$ cat src/rtl/lsu_pkg.sv
// Shared types and decode helpers for the split-capable load/store unit.
// Holds the FSM state enum, RV32 funct3 codes and the access-size decode.
package lsu_pkg;

  typedef enum logic [2:0] {
    StIdle,
    StReq1,
    StRsp1,
    StReq2,
    StRsp2,
    StDone
  } lsu_state_e;

  localparam logic [2:0] F3Byte  = 3'b000;
  localparam logic [2:0] F3Half  = 3'b001;
  localparam logic [2:0] F3Word  = 3'b010;
  localparam logic [2:0] F3ByteU = 3'b100;
  localparam logic [2:0] F3HalfU = 3'b101;

  // Access size in bytes; unknown codes fall back to a full word.
  function automatic logic [2:0] lsu_size(input logic we, input logic [2:0] funct3);
    logic [2:0] size;
    size = 3'd4;
    if (we) begin
      if (funct3 == F3Byte) size = 3'd1;
      else if (funct3 == F3Half) size = 3'd2;
    end else begin
      if (funct3 == F3Byte || funct3 == F3ByteU) size = 3'd1;
      else if (funct3 == F3Half || funct3 == F3HalfU) size = 3'd2;
    end
    return size;
  endfunction

  function automatic logic lsu_signed(input logic [2:0] funct3);
    return (funct3 == F3Byte) || (funct3 == F3Half);
  endfunction

endpackage

$ cat src/rtl/lsu_lane_align.sv
// Combinational lane steering: byte-enable/write-data placement across up to
// two bus beats and extraction plus sign/zero extension of load results.
module lsu_lane_align #(
  parameter int unsigned BUS_W = 32,
  localparam int unsigned NB    = BUS_W / 8,
  localparam int unsigned OFF_W = $clog2(NB)
) (
  input  logic [OFF_W-1:0] i_off,
  input  logic [2:0]       i_size,
  input  logic             i_sext,
  input  logic [31:0]      i_wdata,
  input  logic [BUS_W-1:0] i_lo,
  input  logic [BUS_W-1:0] i_hi,
  output logic [NB-1:0]    o_be_lo,
  output logic [NB-1:0]    o_be_hi,
  output logic [BUS_W-1:0] o_wd_lo,
  output logic [BUS_W-1:0] o_wd_hi,
  output logic [31:0]      o_rdata
);

  logic [3:0]         w_size_mask;
  logic [31:0]        w_wdata_m;
  logic [2*NB-1:0]    w_mask2;
  logic [2*BUS_W-1:0] w_wd2;
  logic [31:0]        w_raw;

  always_comb begin
    w_size_mask = (i_size == 3'd1) ? 4'b0001 : (i_size == 3'd2) ? 4'b0011 : 4'b1111;
    for (int i = 0; i < 4; i++) begin
      w_wdata_m[8*i +: 8] = w_size_mask[i] ? i_wdata[8*i +: 8] : 8'h00;
    end
    // Double-width views let a boundary-crossing access be handled as one shift.
    w_mask2 = {{(2*NB-4){1'b0}}, w_size_mask} << i_off;
    w_wd2   = {{(2*BUS_W-32){1'b0}}, w_wdata_m} << {i_off, 3'b000};
    w_raw   = 32'({i_hi, i_lo} >> {i_off, 3'b000});

    o_be_lo = w_mask2[NB-1:0];
    o_be_hi = w_mask2[2*NB-1:NB];
    o_wd_lo = w_wd2[BUS_W-1:0];
    o_wd_hi = w_wd2[2*BUS_W-1:BUS_W];

    if (i_size == 3'd1) begin
      o_rdata = {{24{i_sext & w_raw[7]}}, w_raw[7:0]};
    end else if (i_size == 3'd2) begin
      o_rdata = {{16{i_sext & w_raw[15]}}, w_raw[15:0]};
    end else begin
      o_rdata = w_raw;
    end
  end

endmodule

$ cat src/rtl/lsu_split.sv
// Memory-stage load/store unit: issues one or two aligned bus beats per access,
// splitting accesses that cross a bus-word boundary, and formats load data.
module lsu_split
  import lsu_pkg::*;
#(
  parameter int unsigned ADDR_W         = 32,
  parameter int unsigned BUS_W          = 32,
  parameter int unsigned MISALIGN_SPLIT = 1
) (
  input  logic                clk,
  input  logic                rst_n,
  input  logic                req_valid,
  input  logic                req_we,
  input  logic [2:0]          req_funct3,
  input  logic [ADDR_W-1:0]   req_addr,
  input  logic [31:0]         req_wdata,
  output logic                stall_m,
  output logic                resp_valid,
  output logic [31:0]         rdata,
  output logic                misalign_err,
  output logic                bus_req,
  output logic                bus_we,
  output logic [ADDR_W-1:0]   bus_addr,
  output logic [BUS_W/8-1:0]  bus_be,
  output logic [BUS_W-1:0]    bus_wdata,
  input  logic                bus_gnt,
  input  logic                bus_rvalid,
  input  logic [BUS_W-1:0]    bus_rdata
);

  localparam int unsigned NB    = BUS_W / 8;
  localparam int unsigned OFF_W = $clog2(NB);
  localparam int unsigned SUM_W = OFF_W + 2;

  lsu_state_e        r_state, w_state_d;
  logic              r_we, r_sext, r_split, r_err;
  logic [2:0]        r_size;
  logic [ADDR_W-1:0] r_addr;
  logic [31:0]       r_wdata;
  logic [BUS_W-1:0]  r_lo, r_hi;

  logic [2:0]        w_req_size;
  logic [SUM_W-1:0]  w_req_end;
  logic              w_req_split;
  logic [ADDR_W-1:0] w_base, w_base2;
  logic [NB-1:0]     w_be_lo, w_be_hi;
  logic [BUS_W-1:0]  w_wd_lo, w_wd_hi;
  logic [31:0]       w_rdata;

  assign w_req_size  = lsu_size(req_we, req_funct3);
  assign w_req_end   = SUM_W'(req_addr[OFF_W-1:0]) + SUM_W'(w_req_size);
  assign w_req_split = w_req_end > SUM_W'(NB);
  assign w_base      = {r_addr[ADDR_W-1:OFF_W], {OFF_W{1'b0}}};
  assign w_base2     = w_base + ADDR_W'(NB);

  lsu_lane_align #(
    .BUS_W(BUS_W)
  ) u_lane_align (
    .i_off  (r_addr[OFF_W-1:0]),
    .i_size (r_size),
    .i_sext (r_sext),
    .i_wdata(r_wdata),
    .i_lo   (r_lo),
    .i_hi   (r_hi),
    .o_be_lo(w_be_lo),
    .o_be_hi(w_be_hi),
    .o_wd_lo(w_wd_lo),
    .o_wd_hi(w_wd_hi),
    .o_rdata(w_rdata)
  );

  always_ff @(posedge clk or negedge rst_n) begin
    if (!rst_n) begin
      r_state <= StIdle;
      r_we    <= 1'b0;
      r_sext  <= 1'b0;
      r_split <= 1'b0;
      r_err   <= 1'b0;
      r_size  <= 3'd0;
      r_addr  <= '0;
      r_wdata <= '0;
      r_lo    <= '0;
      r_hi    <= '0;
    end else begin
      r_state <= w_state_d;
      if (r_state == StIdle && req_valid) begin
        r_we    <= req_we;
        r_sext  <= lsu_signed(req_funct3);
        r_split <= w_req_split;
        r_err   <= (MISALIGN_SPLIT == 0) && w_req_split;
        r_size  <= w_req_size;
        r_addr  <= req_addr;
        r_wdata <= req_wdata;
      end
      if (r_state == StRsp1 && bus_rvalid) r_lo <= bus_rdata;
      if (r_state == StRsp2 && bus_rvalid) r_hi <= bus_rdata;
    end
  end

  always_comb begin
    w_state_d    = r_state;
    stall_m      = 1'b0;
    resp_valid   = 1'b0;
    rdata        = '0;
    misalign_err = 1'b0;
    bus_req      = 1'b0;
    bus_we       = 1'b0;
    bus_addr     = '0;
    bus_be       = '0;
    bus_wdata    = '0;
    case (r_state)
      StIdle: begin
        stall_m = req_valid;
        if (req_valid) begin
          w_state_d = ((MISALIGN_SPLIT == 0) && w_req_split) ? StDone : StReq1;
        end
      end
      StReq1: begin
        stall_m   = 1'b1;
        bus_req   = 1'b1;
        bus_we    = r_we;
        bus_addr  = w_base;
        bus_be    = w_be_lo;
        bus_wdata = r_we ? w_wd_lo : '0;
        if (bus_gnt) begin
          if (!r_we) w_state_d = StRsp1;
          else       w_state_d = r_split ? StReq2 : StDone;
        end
      end
      StRsp1: begin
        stall_m = 1'b1;
        if (bus_rvalid) w_state_d = r_split ? StReq2 : StDone;
      end
      StReq2: begin
        stall_m   = 1'b1;
        bus_req   = 1'b1;
        bus_we    = r_we;
        bus_addr  = w_base2;
        bus_be    = w_be_hi;
        bus_wdata = r_we ? w_wd_hi : '0;
        if (bus_gnt) w_state_d = r_we ? StDone : StRsp2;
      end
      StRsp2: begin
        stall_m = 1'b1;
        if (bus_rvalid) w_state_d = StDone;
      end
      StDone: begin
        resp_valid   = 1'b1;
        misalign_err = r_err;
        rdata        = (r_we || r_err) ? 32'h0 : w_rdata;
        w_state_d    = StIdle;
      end
      default: w_state_d = StIdle;
    endcase
  end

endmodule

$ cat config.mk
export PLATFORM = asap7
export DESIGN_NAME = lsu_split
export DESIGN_NICKNAME = d
export VERILOG_FILES = /design/src/rtl/lsu_pkg.sv /design/src/rtl/lsu_lane_align.sv /design/src/rtl/lsu_split.sv
export SDC_FILE = /design/constraint.sdc
export NUM_CORES = 1
export LEC_CHECK = 0
export ABC_AREA = 1
export BUFFER_PORTS_ARGS = -buffer_cell BUFx2_ASAP7_75t_R
export CAP_MARGIN = 25
export CELL_PAD_IN_SITES_DETAIL_PLACEMENT = 0
export CELL_PAD_IN_SITES_GLOBAL_PLACEMENT = 1
export CORE_MARGIN = 3
export CORE_UTILIZATION = 48
export CORNER = WC
export CTS_CLUSTER_DIAMETER = 30
export DETAILED_ROUTE_END_ITERATION = 10
export GPL_TIMING_DRIVEN = 0
export PLACE_DENSITY_LB_ADDON = 0.12
export SLEW_MARGIN = 0
export SYNTH_ARGS = -nofsm -noshare
export SYNTH_HDL_FRONTEND = slang
export SYNTH_SLANG_ARGS = --single-unit
$ cat constraint.sdc
# times in ps, capacitances in fF
create_clock -name clk -period 1390 [get_ports clk]
set_clock_uncertainty 10 [all_clocks]
set_input_delay 278 -clock clk [delete_from_list [all_inputs] [get_ports clk]]
set_output_delay 278 -clock clk [all_outputs]
set_load 1 [all_outputs]
==> out/results.ini, run 1 <==
[sta]
whs_ps=92.6
setup_viol=0
slew_headroom_pct=41.2
tns_ps=0
fin_crit_ps=915
fmax_mhz=1090
worst_slew_pin_slew_ps=188
rsz0062_at_grt=false
maxSlewViolCount=0
hold_viol=0
post-route-period-util_pct=65.8

[cts]
cts_hold_buf=0
cts.repair.resized=0
cts_buffers=17
clkTransAtPathRegs_ps=23
clock_latency_ps=126
postCtsSetupBuffers=0
cts_root_buf=BUFx4
cts.sinks=129
htreeDepth=4
clk_path_buf_depth=2
cts_tree=done

[cells_and_area]
diodes=0
layout_common_cells=268 x BUFx2, 219 x NOR2x1, 175 x AO21x1, 137 x NAND2x1
final_area_sq_um=175
syn2layout_area_growth_pct=21.1
final_core_util_pct=59.5
final_common_cell=BUFx2
drive_above_1_share_pct=28.6
nets=1663

[detailed_routing]
drt-total-wl_um=4530
drtAntennaViolNets=0
drtPass1Iterations=4
drtIter0Drc=223
routed-wl-m3_um=1970
drc=0
wl_per_cell_um=2.67
wl_m2_um=1620
vias_per_cell=7.03
num_vias=11900
dr_wl_m4_um=662

[floorplan]
io_pins=210
num_rows=63
die_area_sq_um=546
dieWidth_um=23.4
start_util_pct=49.1
core_sq_um=295
die_h_um=23.4

[run_status]
outcome=completed

[power]
total_power_uw=689
p_leak_nw=1850
p_per_area_mw_per_mm2=3930
irDropWorstVdd_v=0.00142

[synthesis]
ys_ff_latch=129
synth_warnings=1
yosysUniqueCellTypes=33
synth_seq_area_share_pct=33.8
syn_inst=1201
synth.avg_cell_area_sq_um=0.121
syn-cell-area_sq_um=145

[global_route]
grt_use_total_pct=9.79
overflow=0
grt_max_degree=54
grt_pass1_wl_um=6590
grt_pass1_vias=10700

[critical_path]
r2r_start=r_state[0]
crit_path_start=r_size[2]
start_kind=flip-flop
path_class=reg2out
end_kind=output port
reg2reg_setup_slack_ps=905
worstPathRequired_ps=1102
path_max_fanout=10
cp.arrival_ps=627

[placement]
dp_hpwl_um=3650
place_area_sq_um=170
gp_congestion=0.588
port_buffers=206

[worst_hold_path]
hold_start=r_lo[0]
hp-class=reg2reg

[flow_run]
maxCapViolCount=0

-- cell type report --
| class | count | area [sq um] |
|---|---|---|
| Fill cell | 1833 | 119 |
| Buffer | 88 | 7.14 |
| Multi-Input combinational cell | 857 | 83.2 |
| Inverter | 125 | 5.53 |
| Tie cell | 132 | 5.77 |
| Clock buffer | 21 | 4.13 |
| Sequential cell | 129 | 48.9 |
| Tap cell | 126 | 3.67 |
| Clock inverter | 10 | 1.11 |
| Timing Repair Buffer | 208 | 16.0 |
-- cells in the mapped netlist --
cell type | number | share of area (%)
AO22x1 | 2 | 0.18
OR2x2 | 1 | 0.060
AOI211x1 | 8 | 0.97
NAND2x1 | 137 | 8.3
NOR3x1 | 10 | 1.1
OR4x1 | 5 | 0.35
BUFx2 | 63 | 3.2
TIEHIx1 | 1 | 0.030
OAI21x1 | 86 | 6.9
INVx1 | 121 | 3.7
AOI22x1 | 9 | 0.91
OA211x2 | 18 | 1.4
BUFx4f | 2 | 0.16
NAND2x2 | 4 | 0.40
AND2x2 | 40 | 2.4
BUFx3 | 17 | 1.0
AOI21x1 | 53 | 4.3
INVx2 | 4 | 0.16
TIELOx1 | 1 | 0.030
AO21x1 | 175 | 11
AO32x1 | 2 | 0.16
NOR2x1 | 219 | 13
AND4x1 | 1 | 0.070
NOR2x2 | 3 | 0.30
AND3x2 | 1 | 0.070
NAND3x1 | 2 | 0.22
DFFASRHQNx1 | 129 | 34
AND3x1 | 18 | 1.1
OR3x1 | 9 | 0.54
OAI22x1 | 3 | 0.30
BUFx4 | 1 | 0.070
OA21x2 | 51 | 3.6
BUFx6f | 5 | 0.50
-- worst max-delay path: stages (launching register included) --
cell and delay (ps):
DFFASRHQNx1 128, NAND2x2 73, NOR2x2 50, NAND2x1 30, AOI21x1 24, AOI21x1 76, BUFx6f 61, AOI21x1 17
BUFx2 36
-- stage by stage --
stage	setup slack, ps	instances
after floorplan	701	1331
after detailed placement	613	1665
final	475	1696
after CTS	473	1696
after global placement	620	1663
after global routing	448	1696
-- power breakdown --
| part | internal, mW | leakage (nW) | switching (mW) | total [mW] |
|---|---|---|---|---|
| clock network | 0.0511 | 99.3 | 0.0373 | 0.0886 |
| logic | 0.179 | 1440 | 0.232 | 0.412 |
| registers | 0.145 | 306 | 0.0434 | 0.189 |
-- logic make-up (layout without fill, tap and decap cells) --
family / count (synthesis) / count (layout) / share of synthesized area (%)
DFF: 129 / 129 / 33.8
buffers and inverters: 213 / 452 / 8.75
and+or+nand+nor: 450 / 450 / 28.1
AOI/OAI and AO/OA: 407 / 407 / 29.3
other: 2 / 132 / 0.0604
-- registers in the layout, indices dropped and copies added, names as in the netlist --
signal and cells:
r_size 3, r_hi 24, r_addr 32, r_sext 1, r_we 1, r_wdata 32
r_lo 32, r_state 3, r_split 1
-- path summary, 6_finish.rpt --
check / cells after the start / endpoint
worst max register to register: 6 / r_wdata[5]
worst max-delay path: 8 / rdata[29]
worst min register to register: 2 / r_lo[0]
min in group asynchronous: 1 / r_wdata[4]
max in group asynchronous: 3 / r_addr[24]
worst min-delay path: 2 / r_lo[0]
-- routing by layer --
layer,global-route usage [%],share of wire [%]
M2,20.7,36
M3,17.9,44
M4,5.76,15
M5,3.93,6.1
M6,0,0
M7,0,0
No activity file was read; power rests on OpenSTA's default activity.
==> inputs of run 2 (changes only) <==
--- a/config.mk
+++ b/config.mk
@@ -11,7 +11,7 @@
 export CELL_PAD_IN_SITES_DETAIL_PLACEMENT = 0
 export CELL_PAD_IN_SITES_GLOBAL_PLACEMENT = 1
 export CORE_MARGIN = 3
-export CORE_UTILIZATION = 48
+export CORE_UTILIZATION = 40
 export CORNER = WC
 export CTS_CLUSTER_DIAMETER = 30
 export DETAILED_ROUTE_END_ITERATION = 10
==> constraint.sdc (replaced) <==
# times in ps, capacitances in fF
create_clock -name clk -period 797 [get_ports clk]
set_clock_uncertainty 10 [all_clocks]
set_input_delay 159.4 -clock clk [delete_from_list [all_inputs] [get_ports clk]]
set_output_delay 159.4 -clock clk [all_outputs]
set_load 1 [all_outputs]
==> run 2 against run 1 <==
Net effect:
- register-to-register slack lost 580 ps
- flip-flop and latch count is the same
- via count is essentially flat
- worst hold slack lost 69 ps
- sequential power grew 74%
- global-route usage shrank 0.83 points
- first-iteration DRC count shrank 23%
- core utilization shrank 9.7 points
- worst setup slack lost 450 ps
- largest power group unchanged
==> out/results.ini, run 2 (synthesis gave the netlist of run 1 again) <==
[cells_and_area]
final_area_sq_um=176  ; +0.25%
layout_common_cells=274 x BUFx2, 219 x NOR2x1, 175 x AO21x1, 137 x NAND2x1
syn2layout_area_growth_pct=21.4
final_common_cell=BUFx2
final_core_util_pct=49.8  ; -9.7 points
diodes=0  ; unchanged
drive_above_1_share_pct=28.8  ; +0.18 points
nets=1668  ; +0.30%
top_regs=r_addr x32, r_lo x32, r_wdata x32

[worst_hold_path]
hp-class=in2async

[sta]
worst_slew_pin_slew_ps=185  ; -3.13 ps
fmax_mhz=1300
hold_viol=0  ; unchanged
slew_headroom_pct=42.2  ; +0.98 points
post-route-period-util_pct=96.8
fin_crit_ps=772
maxSlewViolCount=0  ; unchanged
setup_viol=0  ; unchanged
rsz0062_at_grt=false
tns_ps=0  ; unchanged

[run_status]
outcome=completed

[critical_path]
worstPathRequired_ps=628  ; -474 ps
cp.arrival_ps=602  ; -24 ps
cp_common_cell=AOI21x1
crit_chain=INVx2, BUFx4f, NOR2x1, OAI21x1, AOI21x1, AOI21x1, BUFx6f, AOI21x1, BUFx2
path_class=reg2out
end_kind=output port
worst_path_max_delay_cell=DFFASRHQNx1
start_kind=flip-flop
path_max_fanout=10  ; unchanged
slowest_delay_ps=116  ; -12 ps

[floorplan]
io_pins=210  ; unchanged
num_rows=69  ; +9.5%
core_sq_um=353  ; +20%
die_h_um=25.0  ; +7.1%
die_area_sq_um=627  ; +15%
start_util_pct=41.0  ; -8.1 points
dieWidth_um=25.0  ; +7.1%

[cts]
cts.repair.resized=0  ; unchanged
cts_tree=done
cts_hold_buf=0  ; unchanged
cts_buffers=17  ; unchanged
clock_latency_ps=127  ; about the same
clk_path_buf_depth=2  ; unchanged
cts.sinks=129  ; unchanged
clkTransAtPathRegs_ps=22  ; about the same
htreeDepth=4  ; unchanged
cts_root_buf=BUFx4

[power]
switching_power_uw=546  ; +75%
p_leak_nw=1850  ; +0.17%
irDropWorstVdd_v=0.00214  ; +50%
p_sw_share_pct=45.3  ; about the same
p_per_area_mw_per_mm2=6860  ; +75%
power_frac_clock_pct=12.8  ; about the same
total_power_mw=1.21  ; +75%
combinationalPowerShare_pct=59.9  ; +0.2 points
power_frac_seq_pct=27.3  ; about the same
p_int_uw=658  ; +76%

[global_route]
grt_max_degree=51  ; -5.6%
grt_use_total_pct=8.96  ; -0.83 points
overflow=0  ; unchanged
grt_pass1_vias=11000  ; +2.5%
grt_pass1_wl_um=6740  ; +2.3%

[placement]
place_area_sq_um=171  ; +0.21%
dp_hpwl_um=3850  ; +5.5%
gp_congestion=0.611  ; +3.8%
port_buffers=206  ; unchanged

[detailed_routing]
num_vias=11900  ; -0.050%
drtPass1Iterations=4  ; unchanged
drtAntennaViolNets=0  ; unchanged
wl_per_cell_um=2.76  ; +3.4%
drc=0  ; unchanged
vias_per_cell=6.96  ; -0.98%
drtIter0Drc=172  ; -23%
drt-total-wl_um=4730  ; +4.3%

[flow_run]
maxCapViolCount=0  ; unchanged

## run 2: worst max-delay path, delay by kind of cell, from the launching register on
kind	cells	cell delay, ps
AND/OR/NAND/NOR	1	23
AO/OA/AOI/OAI	4	147
buffers and inverters	4	184
flip-flops	1	116
## run 2: worst paths after layout
| check | startpoint | end | slack (ps) | cells after the start |
|---|---|---|---|---|
| setup / recovery | r_addr[0] | rdata[23] | 25 | 9 |
| hold / removal | rst_n | r_wdata[5] | 24 | 1 |
| setup reg to reg | r_state[2] | r_addr[23] | 329 | 6 |
| hold reg to reg | r_hi[18] | r_hi[18] | 93 | 2 |
| max in group asynchronous | rst_n | r_addr[13] | 572 | 3 |
| min in group clk | req_addr[17] | r_addr[17] | 51 | 2 |
## run 2: power by group through the flow
stage	sequential, mW	clock [mW]	combinational (mW)
after CTS	0.331	0.156	0.721
after global routing	0.335	0.162	0.761
after global placement	0.334	0	0.715
after detailed placement	0.332	0	0.718
final	0.329	0.154	0.723
after floorplan	0.317	0	0.581
## run 2: layout make-up
| class | instances | area, sq um |
|---|---|---|
| plain buffers | 88 | 7.14 |
| clock buffers | 23 | 4.34 |
| clock inverters | 7 | 0.612 |
| fillers | 2133 | 177 |
| inverters | 125 | 5.53 |
| multi-input cells | 857 | 83.2 |
| flip-flops and latches | 129 | 48.9 |
| well taps | 138 | 4.02 |
| tie cells | 132 | 5.77 |
| repair buffers | 213 | 16.3 |
## run 2: through the flow
step | cells | hold WS (ps) | setup WS (ps)
after detailed placement | 1677 | 92.3 | 132
after global placement | 1675 | 92.9 | 137
after floorplan | 1331 | 88.9 | 226
after CTS | 1708 | 20.3 | 12.5
after global routing | 1712 | 17.6 | 0.971
final | 1712 | 23.9 | 25.2
## run 2: what timing repair did
| action | CTS | global route |
|---|---|---|
| hold endpoints to repair | 0 | 0 |
| setup buffers | 1 | 4 |
| pin swaps | 1 | 0 |
| setup endpoints to repair | 10 | 19 |
## run 2: layer usage
layer	routed length, um	track usage (%)	up-vias
M3	2090	16.9	708
M7	0	0	-
M6	0	0	0
M2	1710	18.6	6564
M1	-	-	4492
M5	323	3.92	0
M4	599	4.58	158
==> inputs of run 3 (changes only) <==
--- a/config.mk
+++ b/config.mk
@@ -8,10 +8,8 @@
 export ABC_AREA = 1
 export BUFFER_PORTS_ARGS = -buffer_cell BUFx2_ASAP7_75t_R
 export CAP_MARGIN = 25
-export CELL_PAD_IN_SITES_DETAIL_PLACEMENT = 0
-export CELL_PAD_IN_SITES_GLOBAL_PLACEMENT = 1
 export CORE_MARGIN = 3
-export CORE_UTILIZATION = 40
+export CORE_UTILIZATION = 52
 export CORNER = WC
 export CTS_CLUSTER_DIAMETER = 30
 export DETAILED_ROUTE_END_ITERATION = 10
==> run 3 against run 2 <==
Net effect:
- non-clock buffer count shrank 2
- largest power group unchanged
- worst setup slack lost 3.5 ps
- combinational power shrank 0.8%
- register-to-register slack lost 20 ps
- core utilization grew 15 points
- clock power is essentially flat
- count of clock-buffer cells in the layout shrank 3
==> out/results.ini, run 3 (synthesis gave the netlist of run 1 again) <==
[run_status]
outcome=completed

[critical_path]
cp.arrival_ps=606  ; +4 ps
path_class=reg2out
crit_path_start=r_size[1]
start_kind=flip-flop
cp_num_buf_inv=4  ; unchanged
path_max_fanout=10  ; unchanged
end_kind=output port
slowest_delay_ps=111  ; -5 ps
r2r_start=r_state[0]
crit_family=buffers and inverters
worst_path_max_delay_cell=DFFASRHQNx1
worstPathRequired_ps=628  ; about the same
crit_chain=INVx1, AO21x1, NAND2x1, BUFx3, BUFx6f, OAI21x1, AOI21x1, BUFx2

[floorplan]
dieWidth_um=22.7  ; -9.3%
die_h_um=22.7  ; -9.3%
num_rows=60  ; -13%
die_area_sq_um=515  ; -18%
core_sq_um=269  ; -24%
io_pins=210  ; unchanged
start_util_pct=53.8  ; +13 points

[placement]
port_buffers=206  ; unchanged
placed_cells=1659  ; -1.1%
dp_hpwl_um=3580  ; -7.2%
gp_congestion=0.599  ; -2.0%

[global_route]
grt_pass1_wl_um=6480  ; -3.9%
grt_max_degree=49  ; -3.9%
grt_use_total_pct=10.2  ; +1.3 points
overflow=0  ; unchanged
grt_pass1_vias=10900  ; -1.2%

[sta]
fmax_mhz=1290  ; -0.46%
slew_headroom_pct=46.1  ; +3.9 points
hold_viol=0  ; unchanged
tns_ps=0  ; unchanged
whs_ps=22.7  ; -1.18 ps
maxSlewViolCount=0  ; unchanged
rsz0062_at_grt=false
fin_crit_ps=775  ; +3.54 ps
worst_slew_pin_slew_ps=173  ; -12.5 ps
post-route-period-util_pct=97.3  ; +0.44 points
setup_viol=0  ; unchanged

[cells_and_area]
syn2layout_area_growth_pct=21.1
drive_above_1_share_pct=28.8  ; unchanged
multi_input_area_sq_um=83.2  ; unchanged
ff_latch_area_sq_um=48.9  ; unchanged
final_common_cell=BUFx2
fin_cells=1694  ; -1.1%
nets=1666  ; -0.12%
top_regs=r_addr x32, r_lo x32, r_wdata x32
layout_common_cells=271 x BUFx2, 219 x NOR2x1, 175 x AO21x1, 137 x NAND2x1
final_core_util_pct=65.1  ; +15 points
nFillCells=1682  ; -21%
diodes=0  ; unchanged

[flow_run]
maxCapViolCount=0  ; unchanged

[detailed_routing]
drtPass1Iterations=4  ; unchanged
num_vias=12200  ; +1.9%
drtAntennaViolNets=0  ; unchanged
drtIter0Drc=218  ; +27%
wl_per_cell_um=2.62  ; -5.1%
vias_per_cell=7.17  ; +3.0%
drc=0  ; unchanged
drt-total-wl_um=4440  ; -6.1%

[cts]
clk_path_buf_depth=2  ; unchanged
htreeDepth=4  ; unchanged
clkTransAtPathRegs_ps=25  ; +3 ps
cts.sinks=129  ; unchanged
clock_latency_ps=125  ; -2 ps
cts_tree=done
cts_root_buf=BUFx4
cts.repair.resized=0  ; unchanged
cts_buffers=17  ; unchanged

[worst_hold_path]
hp-class=in2async

[power]
p_per_area_mw_per_mm2=6850  ; about the same
p_leak_nw=1850  ; about the same
irDropWorstVdd_v=0.00330  ; +55%

==> run 3: cell count changes in the layout (fill, tap and decap cells not counted), sizes merged <==
cell	previous run	this run
INV	132	136
BUF	324	319
CKINVDC	0	1
==> run 3: power breakdown <==
part | total (mW) | internal, mW | switching [mW] | leakage (nW)
registers | 0.328 | 0.253 | 0.0745 | 306
clock network | 0.157 | 0.0856 | 0.0716 | 99.6
logic | 0.717 | 0.312 | 0.403 | 1440
==> run 3: per-layer routing <==
layer / up-vias / global-route usage (%) / wire length [um]
M7: - / 0 / 0
M6: 0 / 0 / 0
M5: 2 / 3.04 / 227
M4: 161 / 5.31 / 691
M3: 987 / 19.8 / 2050
M2: 6513 / 21.9 / 1470
M1: 4490 / - / -
==> run 3: worst register-to-register path, delay by kind of cell (launching register included) <==
kind            cells  stage delay, ps
simple gates        2             113
buf+inv             3             162
flops               1             127
compound gates      1              44
==> run 3: stage by stage <==
stage / cell area, sq um / power, mW / setup slack (ps)
after floorplan: 151 / 0.898 / 226
after global placement: 169 / 1.04 / 131
after detailed placement: 170 / 1.04 / 128
after CTS: 175 / 1.20 / 22.6
after global routing: 175 / 1.25 / 1.01
final: 175 / 1.20 / 21.7
==> run 3: area by class of cell <==
cell class	count	area share (%)
flip-flops and latches	129	27.9
inverters	125	3.15
plain buffers	88	4.07
tie cells	132	3.29
clock inverters	12	0.806
multi-input cells	857	47.4
clock buffers	20	2.19
well taps	120	1.99
repair buffers	211	9.17
==> run 3: path summary, 6_finish.rpt <==
path / endpoint / slack, ps / cells past startpoint
setup reg to reg: r_wdata[4] / 309 / 6
hold / removal: r_addr[23] / 23 / 1
max in group asynchronous: r_wdata[10] / 621 / 2
setup / recovery: rdata[21] / 22 / 8
min in group clk: r_addr[12] / 51 / 2
hold reg to reg: r_hi[20] / 92 / 2
==> run 3: what timing repair did <==
item	4_1_cts	5_1_grt
setup buffers	1	2
pin swaps	1	0
endpoints found under the setup margin	10	1
hold buffers	0	0
